[config.mk]
export PLATFORM = asap7
export DESIGN_NAME = toggle_ctrl
export DESIGN_NICKNAME = d
export VERILOG_FILES = /design/src/rtl/toggle_ctrl.sv
export SDC_FILE = /design/constraint.sdc
export NUM_CORES = 1
export LEC_CHECK = 0
export ABC_AREA = 1
export BUFFER_PORTS_ARGS = -buffer_cell BUFx2_ASAP7_75t_R
export CAP_MARGIN = 20
export CORE_MARGIN = 1.2
export CORE_UTILIZATION = 45
export CORNER = BC
export DETAILED_ROUTE_END_ITERATION = 8
export PLACE_DENSITY = 0.72
export SLEW_MARGIN = 20
export SYNTH_ARGS = -nofsm -noshare
export SYNTH_HDL_FRONTEND = slang
export SYNTH_SLANG_ARGS = --single-unit
[constraint.sdc]
# times in ps, capacitances in fF
create_clock -name clk -period 486 [get_ports clk]
set_clock_uncertainty 10 [all_clocks]
set_input_delay 48.6 -clock clk [delete_from_list [all_inputs] [get_ports clk]]
set_output_delay 48.6 -clock clk [all_outputs]
set_load 2 [all_outputs]
[src/rtl/toggle_ctrl.sv]
`timescale 1ns/1ps
// Programmable toggle-enable generator driving the t input of a T flip-flop stage.
// Optional pause input is enabled by defining TOGGLE_CTRL_PAUSE_EN.
module toggle_ctrl #(
  parameter int CNT_W = 8
) (
  input  logic             clk,
  input  logic             reset,
  input  logic             start,
  input  logic             stop,
`ifdef TOGGLE_CTRL_PAUSE_EN
  input  logic             pause,
`endif
  input  logic [CNT_W-1:0] period,
  input  logic [CNT_W-1:0] burst,
  output logic             t,
  output logic             busy,
  output logic             done,
  output logic [CNT_W-1:0] pulse_cnt
);

  typedef enum logic [1:0] {
    IDLE = 2'd0,
    RUN  = 2'd1,
    DONE = 2'd2
  } state_t;

  state_t           state_r, state_s;
  logic [CNT_W-1:0] div_r, div_s;
  logic [CNT_W-1:0] per_r, per_s;
  logic [CNT_W-1:0] burst_r, burst_s;
  logic [CNT_W-1:0] cnt_r, cnt_s;
  logic [CNT_W-1:0] cnt_inc_s;
  logic             t_r, t_s;
  logic             busy_r, busy_s;
  logic             done_r, done_s;
  logic             pause_s;

`ifdef TOGGLE_CTRL_PAUSE_EN
  assign pause_s = pause;
`else
  assign pause_s = 1'b0;
`endif

  assign cnt_inc_s = cnt_r + {{(CNT_W-1){1'b0}}, 1'b1};

  // Next-state and next-output logic; per_r is always >= 1 so per_r-1 cannot underflow.
  always_comb begin
    state_s = state_r;
    div_s   = div_r;
    per_s   = per_r;
    burst_s = burst_r;
    cnt_s   = cnt_r;
    t_s     = t_r;
    busy_s  = busy_r;
    done_s  = 1'b0;
    case (state_r)
      IDLE: begin
        t_s = 1'b0;
        if (start && !stop) begin
          state_s = RUN;
          per_s   = (period == {CNT_W{1'b0}}) ? {{(CNT_W-1){1'b0}}, 1'b1} : period;
          burst_s = burst;
          div_s   = {CNT_W{1'b0}};
          cnt_s   = {CNT_W{1'b0}};
          busy_s  = 1'b1;
        end else begin
          state_s = IDLE;
        end
      end
      RUN: begin
        if (stop) begin
          state_s = IDLE;
          t_s     = 1'b0;
          busy_s  = 1'b0;
        end else if (pause_s) begin
          t_s = 1'b0;
        end else if (div_r == per_r - {{(CNT_W-1){1'b0}}, 1'b1}) begin
          div_s = {CNT_W{1'b0}};
          t_s   = 1'b1;
          cnt_s = cnt_inc_s;
          if ((burst_r != {CNT_W{1'b0}}) && (cnt_inc_s == burst_r)) begin
            state_s = DONE;
          end else begin
            state_s = RUN;
          end
        end else begin
          div_s = div_r + {{(CNT_W-1){1'b0}}, 1'b1};
          t_s   = 1'b0;
        end
      end
      DONE: begin
        state_s = IDLE;
        t_s     = 1'b0;
        busy_s  = 1'b0;
        done_s  = 1'b1;
      end
      default: begin
        state_s = IDLE;
        t_s     = 1'b0;
        busy_s  = 1'b0;
      end
    endcase
  end

  // State and output registers.
  always_ff @(posedge clk or posedge reset) begin
    if (reset) begin
      state_r <= IDLE;
      div_r   <= {CNT_W{1'b0}};
      per_r   <= {{(CNT_W-1){1'b0}}, 1'b1};
      burst_r <= {CNT_W{1'b0}};
      cnt_r   <= {CNT_W{1'b0}};
      t_r     <= 1'b0;
      busy_r  <= 1'b0;
      done_r  <= 1'b0;
    end else begin
      state_r <= state_s;
      div_r   <= div_s;
      per_r   <= per_s;
      burst_r <= burst_s;
      cnt_r   <= cnt_s;
      t_r     <= t_s;
      busy_r  <= busy_s;
      done_r  <= done_s;
    end
  end

  assign t         = t_r;
  assign busy      = busy_r;
  assign done      = done_r;
  assign pulse_cnt = cnt_r;

endmodule

==> results of run 1 <==
## how the worst min path moves through the flow
stage	end	slack [ps]	cells after the start
4_1_cts	burst_r[4]$_DFFE_PP0P_	9	2
5_1_grt	burst_r[4]$_DFFE_PP0P_	7	2
3_3_place_gp	per_r[0]$_DFFE_PP1P_	39	1
2_1_floorplan	done$_DFF_PP0_	35	2
6_report	burst_r[4]$_DFFE_PP0P_	9	2
3_5_place_dp	per_r[0]$_DFFE_PP1P_	39	1
## power by group through the flow
stage | Sequential (mW) | Clock (mW) | Combinational [mW]
final | 0.128 | 0.0844 | 0.163
after global routing | 0.130 | 0.0876 | 0.171
after CTS | 0.128 | 0.0849 | 0.164
after detailed placement | 0.131 | 0 | 0.163
after global placement | 0.131 | 0 | 0.160
after floorplan | 0.128 | 0 | 0.147
## cells by family after synthesis
kind of cell           Yosys count  synth area share
AND/OR/NAND/NOR                117            0.3019
AO/OA/AOI/OAI                   49            0.1422
buffers and inverters           45           0.05880
flip-flops                      37            0.3822
XOR/XNOR                        26            0.1136
other                            1          0.001192
## registers in the layout, summed over array words and instances (netlist names)
signal	cells
t	1
burst_r	8
state_r	2
done	1
per_r	8
busy	1
div_r	8
pulse_cnt	8
## metal layers
| metal | track usage | wire length, um |
|---|---|---|
| M4 | 0.02212 | 44 |
| M7 | 0 | 0 |
| M5 | 0.01390 | 13 |
| M2 | 0.1410 | 257 |
| M6 | 0 | 0 |
| M3 | 0.1170 | 305 |
## layout make-up
class	instances	area, um2	share of cell area
Tap cell	64	1.866	0.04320
Tie cell	37	1.618	0.03746
Clock buffer	8	0.9477	0.02194
Inverter	41	1.793	0.04151
Multi-Input combinational cell	192	20.47	0.4738
Sequential cell	37	14.03	0.3247
Timing Repair Buffer	32	2.479	0.05737
## cells in the final DEF, fill, tap and decap left out, drive strengths merged
| cell type | synthesis | final |
|---|---|---|
| AO21 | 16 | 16 |
| AND4 | 2 | 2 |
| AOI22 | 1 | 1 |
| BUF | 4 | 40 |
| OA21 | 4 | 4 |
| AOI21 | 9 | 9 |
| AND2 | 12 | 12 |
| AND5 | 1 | 1 |
| NAND3 | 3 | 3 |
| AND3 | 11 | 11 |
| OR4 | 2 | 2 |
| NOR2 | 41 | 41 |
| INV | 41 | 41 |
| OAI21 | 19 | 19 |
| DFFASRHQN | 37 | 37 |
| XNOR2 | 5 | 5 |
| TIEHI | 1 | 37 |
| NAND2 | 40 | 40 |
| NOR3 | 5 | 5 |
| XOR2 | 21 | 21 |
## critical path: cells and delay by family, from the launching register on
kind	cells	cell delay (ps)
XOR/XNOR	1	22
AND/OR/NAND/NOR	6	185
flip-flops	1	56
buffers and inverters	1	27
==> tab_implementation.tex, run 1 <==
\begin{tabular}{lr}
\hline
Metric & Value \\
\hline
\multicolumn{2}{l}{\textbf{Run status}} \\
Status & finished, final reports clean \\
\multicolumn{2}{l}{\textbf{Yosys}} \\
Async S/R FF share, synth & 1.000 \\
Syn Inst Count & 275 \\
Seq/Total Area, Yosys & 0.3822 \\
Post-Synthesis Mean Instance Area & 0.1334 um2 \\
Distinct cell type count of the synthesized netlist & 23 \\
Summed instance area of the synthesized netlist & 36.70 um2 \\
Most frequently used cell type in the post-synthesis netlist & INVx1\_ASAP7\_75t\_R \\
Fraction of synthesized cell area taken by the top area cell type & 0.3822 \\
Count of warnings emitted by yosys & 1 \\
Post-synthesis register bit count & 37 \\
Most used standard cells in the synthesized netlist & 41 x INVx1\_ASAP7\_75t\_R, 40 x NOR2x1\_ASAP7\_75t\_R, 38 x NAND2x1\_ASAP7\_75t\_R \\
Top post-synthesis cells by area & DFFASRHQNx1\_ASAP7\_75t\_R 38\%, NOR2x1\_ASAP7\_75t\_R 9.5\%, XOR2x2\_ASAP7\_75t\_R 9.2\% \\
Area leader, netlist & DFFASRHQNx1\_ASAP7\_75t\_R \\
Most frequently used flop master after synthesis & DFFASRHQNx1\_ASAP7\_75t\_R \\
\multicolumn{2}{l}{\textbf{Job}} \\
Max-cap violations & 0 \\
\multicolumn{2}{l}{\textbf{Timing}} \\
Worst hold slack across all endpoints & 9.326 ps \\
Hold Vio Cnt, Final & 0 \\
Transition time at the pin with the least slew margin & $\sim$110 ps \\
Worst slew margin relative to its limit & 0.6562 \\
Ratio of final minimum period to clock period & 0.6559 \\
Number of max-slew violations in the final report & 0 \\
Final critical delay including setup and external delays & 318.8 ps \\
Setup slack of the critical path after layout & between 150 and 200 ps \\
Final-layout setup total negative slack & 0 ps \\
Achievable frequency & 3137 MHz \\
Number of setup violations in the final report & 0 \\
RSZ-0062 raised after global routing & false \\
\multicolumn{2}{l}{\textbf{Placed design}} \\
Weighted congestion at the end of routability-driven global placement & 0.5598 \\
DPL Wire Length & 510.6 um \\
Pre-CTS setup slack & 162.6 ps \\
IO Port Bufs & 30 \\
Cell Count Post-Placement & 403 \\
Placed Instance Area & $\sim$42 um2 \\
\multicolumn{2}{l}{\textbf{Power and ir drop}} \\
Combinational Power Share & 0.434 \\
Sequential group share of total power & 0.341 \\
Worst IR drop on VDD & 2086 uV \\
Fraction of power consumed by the clock network & 0.225 \\
Int Pwr & 0.2289 mW \\
P\_leak & 21.60 nW \\
Switching Fraction & 0.3906 \\
Switching power & 0.1467 mW \\
Total power draw & 0.3756 mW \\
Total power density per cell area & 8695 nW/um2 \\
\multicolumn{2}{l}{\textbf{Cells and area}} \\
Count of antenna diodes in the layout & 0 \\
Ratio of cells with drive above 1 in the final layout & 0.2450 \\
Final Util & 0.5578 \\
Final std cell area, no fill & 43.20 um2 \\
Count of fill cells added during filler insertion & approximately 450 \\
Final standard cell count with taps included and fillers excluded & 411 \\
Area added between synthesis and finish & 17.72\% \\
Layout net count & 366 \\
\multicolumn{2}{l}{\textbf{Clocking}} \\
TritonCTS clock tree & done \\
Level count of the clock H-tree & 2 \\
CTS hold repair buffers & 0 \\
Sinks on Clock Net & 37 \\
Maximum number of buffers from clock root to sink & 2 \\
Clock Latency Late Sink & 39 ps \\
CTS root buf & BUFx2\_ASAP7\_75t\_R \\
Buffer count from post-CTS setup fixing & 0 \\
Resize count post-CTS & 0 \\
Clock transition at the register clock pins on the worst setup and hold paths after CTS & 25 ps \\
Number of buffers added by the clock tree synthesis step & 5 \\
\multicolumn{2}{l}{\textbf{Worst setup path}} \\
Classification of the worst setup path & flip-flop to flip-flop \\
Critical path, cell by cell & AND2x2 -> AND2x2 -> NOR2x1 -> INVx1 -> AND3x1 -> NAND2x1 -> XOR2x2 -> NOR2x1 \\
Setup slack on the worst flop-to-flop path & 167 ps \\
Endpoint of the worst setup timing path & div\_r[3]\$\_DFFE\_PP0P\_ \\
R2R Path Start & state\_r[1]\$\_DFFE\_PP0P\_ \\
Required time of the critical path & 502 ps \\
Category of the worst setup path launch point & flip-flop \\
Launching element of the worst setup path & state\_r[1]\$\_DFFE\_PP0P\_ \\
Critical Path Fanout Max & 21 \\
Nature of the critical path endpoint & flip-flop \\
Cell with the biggest individual delay on the critical path & NOR2x1\_ASAP7\_75t\_R \\
Length in cells of the worst reg-to-reg path & 8 \\
Delay of the slowest cell on the worst path & about 60 ps \\
CP arrival & $\sim$330 ps \\
Reg-to-reg endpoint & div\_r[3]\$\_DFFE\_PP0P\_ \\
\multicolumn{2}{l}{\textbf{Floorplanning}} \\
DIE HEIGHT & 11.43 um \\
DIE AREA & 130.6 um2 \\
Die Width & between 10 and 15 um \\
Starting density of the core & 0.4738 \\
Number of cell rows & 32 \\
Total I/O pin count & 31 \\
Core Area & 77.45 um2 \\
\multicolumn{2}{l}{\textbf{Drt}} \\
Vias per inst & 5.774 \\
Avg WL per Cell & around 1.5 um \\
Number of remaining DRC errors & 0 \\
Count of nets left with antenna violations after detail routing & 0 \\
Final WL & between 600 and 700 um \\
Length of the first detailed-routing pass in iterations & 4 \\
Overall via count from detail\_route & $\sim$2400 \\
DRC marker count from the first detailed-route iteration & 67 \\
\multicolumn{2}{l}{\textbf{Global route}} \\
Maximum number of pins on one net before global-route repair & 38 \\
GRT Total Usage & 0.06026 \\
Aggregate global routing overflow & 0 \\
Global-route wire length before repair & 1053 um \\
Via count of the first global-routing pass & 2267 \\
\multicolumn{2}{l}{\textbf{Worst hold path}} \\
Class of the tightest hold or removal check & primary input to flip-flop \\
Hold wc startpoint & burst[4] \\
\hline
\end{tabular}
Note: power is estimated with default switching activity, not from simulation.
==> inputs of run 2 (changes only) <==
clock period = 320 ps   (was 486 ps; I/O delays follow)
==> run 2 against run 1 <==
Cell count increased by 3.9%. Count of clock-buffer cells in the layout decreased by 2. Wire length decreased by 0.97%. Sequential cell count unchanged. Register-to-register slack got worse by 120 ps. Design area increased by 2.1%. Sequential share of layout area decreased by 0.65 points. Via count increased by 3.1%. Fmax increased by 18%. Clock power increased by 21%. Combinational power increased by 54%. Global-route usage decreased by 0.067 points.
==> tab_implementation.tex, run 2 (synthesized netlist as in run 1, its figures left out) <==
\begin{tabular}{lr}
\hline
Metric & Value \\
\hline
\multicolumn{2}{l}{\textbf{Global route}} \\
Maximum number of pins on one net before global-route repair & 28 \\
Global-route wire length before repair & between 1000 and 1500 um \\
Aggregate global routing overflow & 0 \\
GRT Total Usage & 0.05959 \\
Via count of the first global-routing pass & between 2000 and 2500 \\
\multicolumn{2}{l}{\textbf{Cells and area}} \\
Multi-input combinational cell area & 20.47 um2 \\
Count of fill cells added during filler insertion & 418 \\
Ratio of cells with drive above 1 in the final layout & 0.2782 \\
Count of antenna diodes in the layout & 0 \\
Layout net count & 382 \\
Commonest cells after routing, fill and taps aside & 49 x BUFx2\_ASAP7\_75t\_R, 41 x INVx1\_ASAP7\_75t\_R, 40 x NOR2x1\_ASAP7\_75t\_R \\
Area added between synthesis and finish & 20.14\% \\
Sequential cell area & 14.03 um2 \\
Leading cell type in the layout, fill and taps excluded & BUFx2\_ASAP7\_75t\_R \\
Final Util & 0.5693 \\
\multicolumn{2}{l}{\textbf{Worst setup path}} \\
Category of the worst setup path launch point & flip-flop \\
Setup slack on the worst flop-to-flop path & 50 ps \\
R2R Path Start & per\_r[1]\$\_DFFE\_PP0P\_ \\
Delay of the slowest cell on the worst path & 59 ps \\
CP arrival & 286 ps \\
Critical Path Fanout Max & 9 \\
Length in cells of the worst reg-to-reg path & 9 \\
Cell with the biggest individual delay on the critical path & DFFASRHQNx1\_ASAP7\_75t\_R \\
Required time of the critical path & 336 ps \\
Launching element of the worst setup path & per\_r[1]\$\_DFFE\_PP0P\_ \\
Nature of the critical path endpoint & flip-flop \\
Buffers \& Inverters on Critical Path & 1 \\
Critical path, cell by cell & NAND2x2 -> XOR2x2 -> NOR2x1 -> OAI21x1 -> NOR2x1 -> NAND3x1 -> AOI21x1 -> BUFx6f -> NOR3x1 \\
Delay-heaviest family, CP & simple AND/OR/NAND/NOR gates \\
Reg-to-reg endpoint & div\_r[4]\$\_DFFE\_PP0P\_ \\
Classification of the worst setup path & flip-flop to flip-flop \\
Top cell by count, worst path & NOR2x1\_ASAP7\_75t\_R \\
\multicolumn{2}{l}{\textbf{Floorplanning}} \\
Die Width & 11.43 um \\
Core Area & 77.45 um2 \\
Total I/O pin count & 31 \\
DIE AREA & 130.6 um2 \\
Number of cell rows & 32 \\
Starting density of the core & 0.4738 \\
DIE HEIGHT & about 11 um \\
\multicolumn{2}{l}{\textbf{Timing}} \\
Number of setup violations in the final report & 0 \\
Achievable frequency & 3705 MHz \\
Hold Vio Cnt, Final & 0 \\
Number of max-slew violations in the final report & 0 \\
Transition time at the pin with the least slew margin & 72.66 ps \\
Ratio of final minimum period to clock period & 0.8435 \\
Worst slew margin relative to its limit & 0.7729 \\
RSZ-0062 raised after global routing & false \\
Final-layout setup total negative slack & 0 ps \\
Final critical delay including setup and external delays & 269.9 ps \\
\multicolumn{2}{l}{\textbf{Drt}} \\
Overall via count from detail\_route & 2447 \\
M4 Wirelength & about 42 um \\
Amount of wire on M3 after detailed routing & 291 um \\
Vias per inst & 5.731 \\
DRC marker count from the first detailed-route iteration & 14 \\
DRT M2 WL & between 200 and 300 um \\
Highest metal layer with signal wires & M5 \\
Length of the first detailed-routing pass in iterations & 2 \\
Final WL & between 600 and 700 um \\
Number of remaining DRC errors & 0 \\
Count of nets left with antenna violations after detail routing & 0 \\
Avg WL per Cell & 1.440 um \\
\multicolumn{2}{l}{\textbf{Power and ir drop}} \\
Worst IR drop on VDD & between 3000 and 4000 uV \\
Total power density per cell area & roughly 12000 nW/um2 \\
P\_leak & between 20 and 25 nW \\
\multicolumn{2}{l}{\textbf{Clocking}} \\
Level count of the clock H-tree & 2 \\
Maximum number of buffers from clock root to sink & 2 \\
CTS root buf & BUFx2\_ASAP7\_75t\_R \\
Sinks on Clock Net & 37 \\
Clock transition at the register clock pins on the worst setup and hold paths after CTS & between 20 and 30 ps \\
TritonCTS clock tree & done \\
Number of buffers added by the clock tree synthesis step & 5 \\
Buffer count from post-CTS setup fixing & 0 \\
Clock Latency Late Sink & 40 ps \\
\multicolumn{2}{l}{\textbf{Placed design}} \\
DPL Wire Length & about 500 um \\
Weighted congestion at the end of routability-driven global placement & 0.5365 \\
IO Port Bufs & 30 \\
\multicolumn{2}{l}{\textbf{Job}} \\
Max-cap violations & 0 \\
\multicolumn{2}{l}{\textbf{Worst hold path}} \\
Class of the tightest hold or removal check & primary input to async pin \\
\multicolumn{2}{l}{\textbf{Run status}} \\
Status & finished, final reports clean \\
\hline
\end{tabular}
## run 2: cell count changes in the layout (fill, tap and decap cells not counted)
cell | previous run | this run
BUFx3_ASAP7_75t_R | 1 | 3
INVx3_ASAP7_75t_R | 0 | 1
BUFx10_ASAP7_75t_R | 1 | 0
INVx4_ASAP7_75t_R | 0 | 1
BUFx12_ASAP7_75t_R | 1 | 0
BUFx6f_ASAP7_75t_R | 0 | 1
BUFx2_ASAP7_75t_R | 35 | 49
BUFx8_ASAP7_75t_R | 2 | 1
## run 2: area by class of cell
| type | count | share of cell area |
|---|---|---|
| inverters | 41 | 0.04067 |
| repair buffers | 48 | 0.08201 |
| flip-flops and latches | 37 | 0.3181 |
| clock buffers | 6 | 0.01224 |
| well taps | 64 | 0.04233 |
| tie cells | 37 | 0.03671 |
| multi-input cells | 192 | 0.4643 |
| clock inverters | 2 | 0.003638 |
## run 2: metal layers
| metal | up-vias | global-route usage |
|---|---|---|
| M1 | 995 | - |
| M2 | 1343 | 0.1374 |
| M3 | 95 | 0.1186 |
| M4 | 14 | 0.02182 |
| M5 | 0 | 0.01235 |
| M6 | 0 | 0 |
| M7 | - | 0 |
## run 2: report_power, final
group | switching, mW | internal (mW)
logic | 0.131 | 0.120
clock network | 0.0628 | 0.0391
registers | 0.0340 | 0.161
total | 0.228 | 0.320
## run 2: metrics by stage
| stage | area [um2] | setup WS, ps | std cells | hold WS, ps | total power [mW] |
|---|---|---|---|---|---|
| 2_1_floorplan | 38.27 | 71.79 | 311 | 24.89 | 0.4168 |
| 3_3_place_gp | 42.37 | 60.33 | 405 | 35.07 | 0.4442 |
| 3_5_place_dp | 42.37 | 55.16 | 405 | 35.81 | 0.4474 |
| 4_1_cts | 43.94 | 50.72 | 425 | 0.4607 | 0.5497 |
| 5_1_grt | 44.09 | 39.89 | 427 | 0.8040 | 0.5695 |
| 6_report | 44.09 | 50.09 | 427 | 1.918 | 0.5481 |
## run 2: worst max-delay path by stage
stage | depth (start not counted) | to | slack (ps)
final | 9 | div_r[4]$_DFFE_PP0P_ | 50
after global routing | 10 | div_r[4]$_DFFE_PP0P_ | 40
after CTS | 9 | div_r[4]$_DFFE_PP0P_ | 51
after detailed placement | 9 | div_r[4]$_DFFE_PP0P_ | 55
after global placement | 10 | div_r[4]$_DFFE_PP0P_ | 60
after floorplan | 10 | pulse_cnt[1]$_DFFE_PP0P_ | 72
## run 2: repair_timing
action,in CTS,in global routing
resized for setup,0,0
hold buffers,12,2
hold endpoints to repair,20,2
setup endpoints to repair,0,0
## run 2: tightest hold or removal path, cell delays in order
cell and delay [ps]:
BUFx2_ASAP7_75t_R 10, BUFx2_ASAP7_75t_R 12, INVx1_ASAP7_75t_R 25
==> inputs of run 3 (changes only) <==
ABC_AREA = 0   (was 1)
PLACE_DENSITY = 0.74   (was 0.72)
clock period = 240 ps   (was 320 ps; I/O delays follow)
==> run 3 against run 2 <==
Count of clock-buffer cells in the layout did not move. Hold slack got worse by 0.21 ps. Synthesized cell count fell by 17%. Worst setup slack got worse by 50 ps. Cell count fell by 3.5%. Sequential cell count did not move. Clock power rose by 34%. Critical path depth fell by 3. Core utilization rose by 4.0 points. Highest routed layer unchanged.
==> tab_implementation.tex, run 3 <==
\begin{tabular}{lr}
\hline
Metric & Value \\
\hline
\multicolumn{2}{l}{\textbf{Worst setup path}} \\
Buffers \& Inverters on Critical Path & 0 \\
Setup slack on the worst flop-to-flop path & 0.2 ps \\
CP arrival & 256 ps \\
Critical Path Fanout Max & 7 \\
Delay-heaviest family, CP & compound AO/OA/AOI/OAI gates \\
Cell with the biggest individual delay on the critical path & DFFASRHQNx1\_ASAP7\_75t\_R \\
Launching element of the worst setup path & per\_r[2]\$\_DFFE\_PP0P\_ \\
Nature of the critical path endpoint & flip-flop \\
Length in cells of the worst reg-to-reg path & 6 \\
Delay of the slowest cell on the worst path & 63 ps \\
R2R Path Start & per\_r[2]\$\_DFFE\_PP0P\_ \\
Total number of cells along the worst setup path & 6 \\
Reg-to-reg endpoint & pulse\_cnt[3]\$\_DFFE\_PP0P\_ \\
Classification of the worst setup path & flip-flop to flip-flop \\
Required time of the critical path & between 200 and 300 ps \\
Endpoint of the worst setup timing path & pulse\_cnt[3]\$\_DFFE\_PP0P\_ \\
Category of the worst setup path launch point & flip-flop \\
Critical path, cell by cell & XOR2x2 -> AND5x1 -> OR3x1 -> OA211x2 -> OAI21x1 -> AO32x1 \\
\multicolumn{2}{l}{\textbf{Yosys}} \\
Post-Synthesis Mean Instance Area & 0.1477 um2 \\
Fraction of synthesized cell area taken by the top area cell type & 0.4147 \\
Count of warnings emitted by yosys & 1 \\
Most frequently used cell type in the post-synthesis netlist & DFFASRHQNx1\_ASAP7\_75t\_R \\
Summed instance area of the synthesized netlist & approximately 34 um2 \\
Most used standard cells in the synthesized netlist & 37 x DFFASRHQNx1\_ASAP7\_75t\_R, 26 x INVx1\_ASAP7\_75t\_R, 24 x NAND2x1\_ASAP7\_75t\_R \\
Async S/R FF share, synth & 1.000 \\
Top post-synthesis cells by area & DFFASRHQNx1\_ASAP7\_75t\_R 41\%, XNOR2x2\_ASAP7\_75t\_R 6.6\%, NAND2x1\_ASAP7\_75t\_R 6.2\% \\
Most frequently used flop master after synthesis & DFFASRHQNx1\_ASAP7\_75t\_R \\
Syn Inst Count & between 200 and 250 \\
Distinct cell type count of the synthesized netlist & 33 \\
Seq/Total Area, Yosys & 0.4147 \\
Post-synthesis register bit count & 37 \\
Area leader, netlist & DFFASRHQNx1\_ASAP7\_75t\_R \\
\multicolumn{2}{l}{\textbf{Cells and area}} \\
Layout net count & 370 \\
Commonest cells after routing, fill and taps aside & 67 x BUFx2\_ASAP7\_75t\_R, 37 x DFFASRHQNx1\_ASAP7\_75t\_R, 37 x TIEHIx1\_ASAP7\_75t\_R \\
Final standard cell count with taps included and fillers excluded & 412 \\
Final std cell area, no fill & around 44 um2 \\
Ratio of cells with drive above 1 in the final layout & 0.4543 \\
Area added between synthesis and finish & 29.44\% \\
Leading cell type in the layout, fill and taps excluded & BUFx2\_ASAP7\_75t\_R \\
Count of antenna diodes in the layout & 0 \\
\multicolumn{2}{l}{\textbf{Power and ir drop}} \\
Worst IR drop on VDD & 3521 uV \\
Total power density per cell area & roughly 13000 nW/um2 \\
P\_leak & 23.71 nW \\
Total power draw & around 0.57 mW \\
\multicolumn{2}{l}{\textbf{Floorplanning}} \\
DIE AREA & 122.5 um2 \\
Number of cell rows & 31 \\
DIE HEIGHT & roughly 11 um \\
Die Width & 11.07 um \\
Starting density of the core & 0.4707 \\
Total I/O pin count & 31 \\
Core Area & 71.86 um2 \\
\multicolumn{2}{l}{\textbf{Drt}} \\
Avg WL per Cell & 1.583 um \\
Final WL & 652 um \\
Number of remaining DRC errors & 0 \\
Length of the first detailed-routing pass in iterations & 4 \\
DRC marker count from the first detailed-route iteration & 88 \\
Vias per inst & 6.146 \\
Overall via count from detail\_route & $\sim$2500 \\
Count of nets left with antenna violations after detail routing & 0 \\
\multicolumn{2}{l}{\textbf{Worst hold path}} \\
Class of the tightest hold or removal check & primary input to flip-flop \\
\multicolumn{2}{l}{\textbf{Clocking}} \\
Clock Latency Late Sink & 39 ps \\
Level count of the clock H-tree & 2 \\
TritonCTS clock tree & done \\
Number of buffers added by the clock tree synthesis step & 5 \\
Clock transition at the register clock pins on the worst setup and hold paths after CTS & 27 ps \\
CTS root buf & BUFx2\_ASAP7\_75t\_R \\
Maximum number of buffers from clock root to sink & 2 \\
Sinks on Clock Net & 37 \\
\multicolumn{2}{l}{\textbf{Placed design}} \\
Cell Count Post-Placement & between 300 and 400 \\
Placed Instance Area & around 40 um2 \\
Weighted congestion at the end of routability-driven global placement & $\sim$0.57 \\
Pre-CTS setup slack & -5.412 ps \\
IO Port Bufs & 30 \\
DPL Wire Length & $\sim$470 um \\
\multicolumn{2}{l}{\textbf{Timing}} \\
Number of setup violations in the final report & 0 \\
Worst slew margin relative to its limit & 0.7893 \\
Setup slack of the critical path after layout & 0.2177 ps \\
RSZ-0062 raised after global routing & true \\
Hold Vio Cnt, Final & 0 \\
Transition time at the pin with the least slew margin & about 67 ps \\
Worst hold slack across all endpoints & 1.709 ps \\
Ratio of final minimum period to clock period & 0.9991 \\
Number of max-slew violations in the final report & 0 \\
Final critical delay including setup and external delays & 239.8 ps \\
Achievable frequency & 4170 MHz \\
\multicolumn{2}{l}{\textbf{Global route}} \\
GRT Total Usage & 0.06708 \\
Maximum number of pins on one net before global-route repair & 33 \\
Aggregate global routing overflow & 0 \\
Via count of the first global-routing pass & approximately 2400 \\
Global-route wire length before repair & 1085 um \\
\multicolumn{2}{l}{\textbf{Job}} \\
Max-cap violations & 0 \\
\multicolumn{2}{l}{\textbf{Run status}} \\
Status & finished, final reports clean \\
\hline
\end{tabular}
run 3: cell count changes after synthesis, sizes merged, moves of 7 or more:
cell   change
XNOR2     +12
AND2       -7
BUF        +7
OA21      +14
AO21      -11
OAI21     -14
NAND2     -16
INV       -15
AND4       +9
NOR2      -32
AOI21      -7
OR3       +10
XOR2      -12
run 3: how the worst min path moves through the flow:
stage                     startpoint              endpoint  cells after the start
after floorplan            period[6]  per_r[6]$_DFFE_PP0P_                      2
after global placement         reset  per_r[1]$_DFFE_PP0P_                      2
after detailed placement       reset  per_r[1]$_DFFE_PP0P_                      2
after CTS                  period[3]  per_r[3]$_DFFE_PP0P_                      3
after global routing       period[0]  per_r[0]$_DFFE_PP1P_                      4
final                           stop      busy$_DFFE_PP0P_                      4
run 3: final cells by class:
| class | count | area, um2 |
|---|---|---|
| tie | 37 | 1.618 |
| clock inverter | 1 | 0.07290 |
| fill | 384 | 28.08 |
| tap | 62 | 1.808 |
| timing repair buffer | 88 | 6.853 |
| inverter | 26 | 1.137 |
| sequential | 37 | 14.03 |
| multi-input combinational | 155 | 17.67 |
| clock buffer | 6 | 0.5978 |
run 3: kinds of logic after synthesis:
group	after synthesis	synth area share
simple gates	85	0.2379
xor+xnor	26	0.1246
buf+inv	37	0.07026
flops	37	0.4147
compound gates	43	0.1513
other cells	1	0.001293
run 3: worst register-to-register path, stage by stage (launching register included):
cell	delay, ps
DFFASRHQNx1_ASAP7_75t_R	63
XOR2x2_ASAP7_75t_R	30
AND5x1_ASAP7_75t_R	15
OR3x1_ASAP7_75t_R	24
OA211x2_ASAP7_75t_R	39
OAI21x1_ASAP7_75t_R	25
AO32x1_ASAP7_75t_R	22
run 3: where the power goes:
part | internal [mW] | total (mW) | switching (mW) | leakage (nW)
sequential | 0.202 | 0.234 | 0.0317 | 4.14
combinational | 0.117 | 0.194 | 0.0767 | 19.1
clock | 0.0587 | 0.137 | 0.0787 | 0.495
run 3: routing by layer:
metal / vias up / wire length, um / track usage / share of wire
M4: 17 / 52 / 0.01895 / 0.080
M5: 0 / 19 / 0.01997 / 0.029
M7: - / 0 / 0 / 0
M3: 128 / 335 / 0.1414 / 0.51
M1: 984 / - / - / -
M6: 0 / 0 / 0 / 0
M2: 1403 / 245 / 0.1456 / 0.38
run 3: repair_timing:
action	CTS	global route
cloned	1	0
endpoints found under the hold margin	25	1
pin swaps	2	20
endpoints found under the setup margin	14	10
hold buffers	31	1
setup buffers	0	3
resized for setup	0	1
run 3: through the flow:
| stage | setup TNS [ps] | utilization |
|---|---|---|
| 2_1_floorplan | 0 | - |
| 3_5_place_dp | -30.17 | 0.5597 |
| 3_3_place_gp | -18.01 | 0.5597 |
| 4_1_cts | 0 | 0.6022 |
| 5_1_grt | -20.10 | 0.6093 |
| 6_report | 0 | 0.6093 |
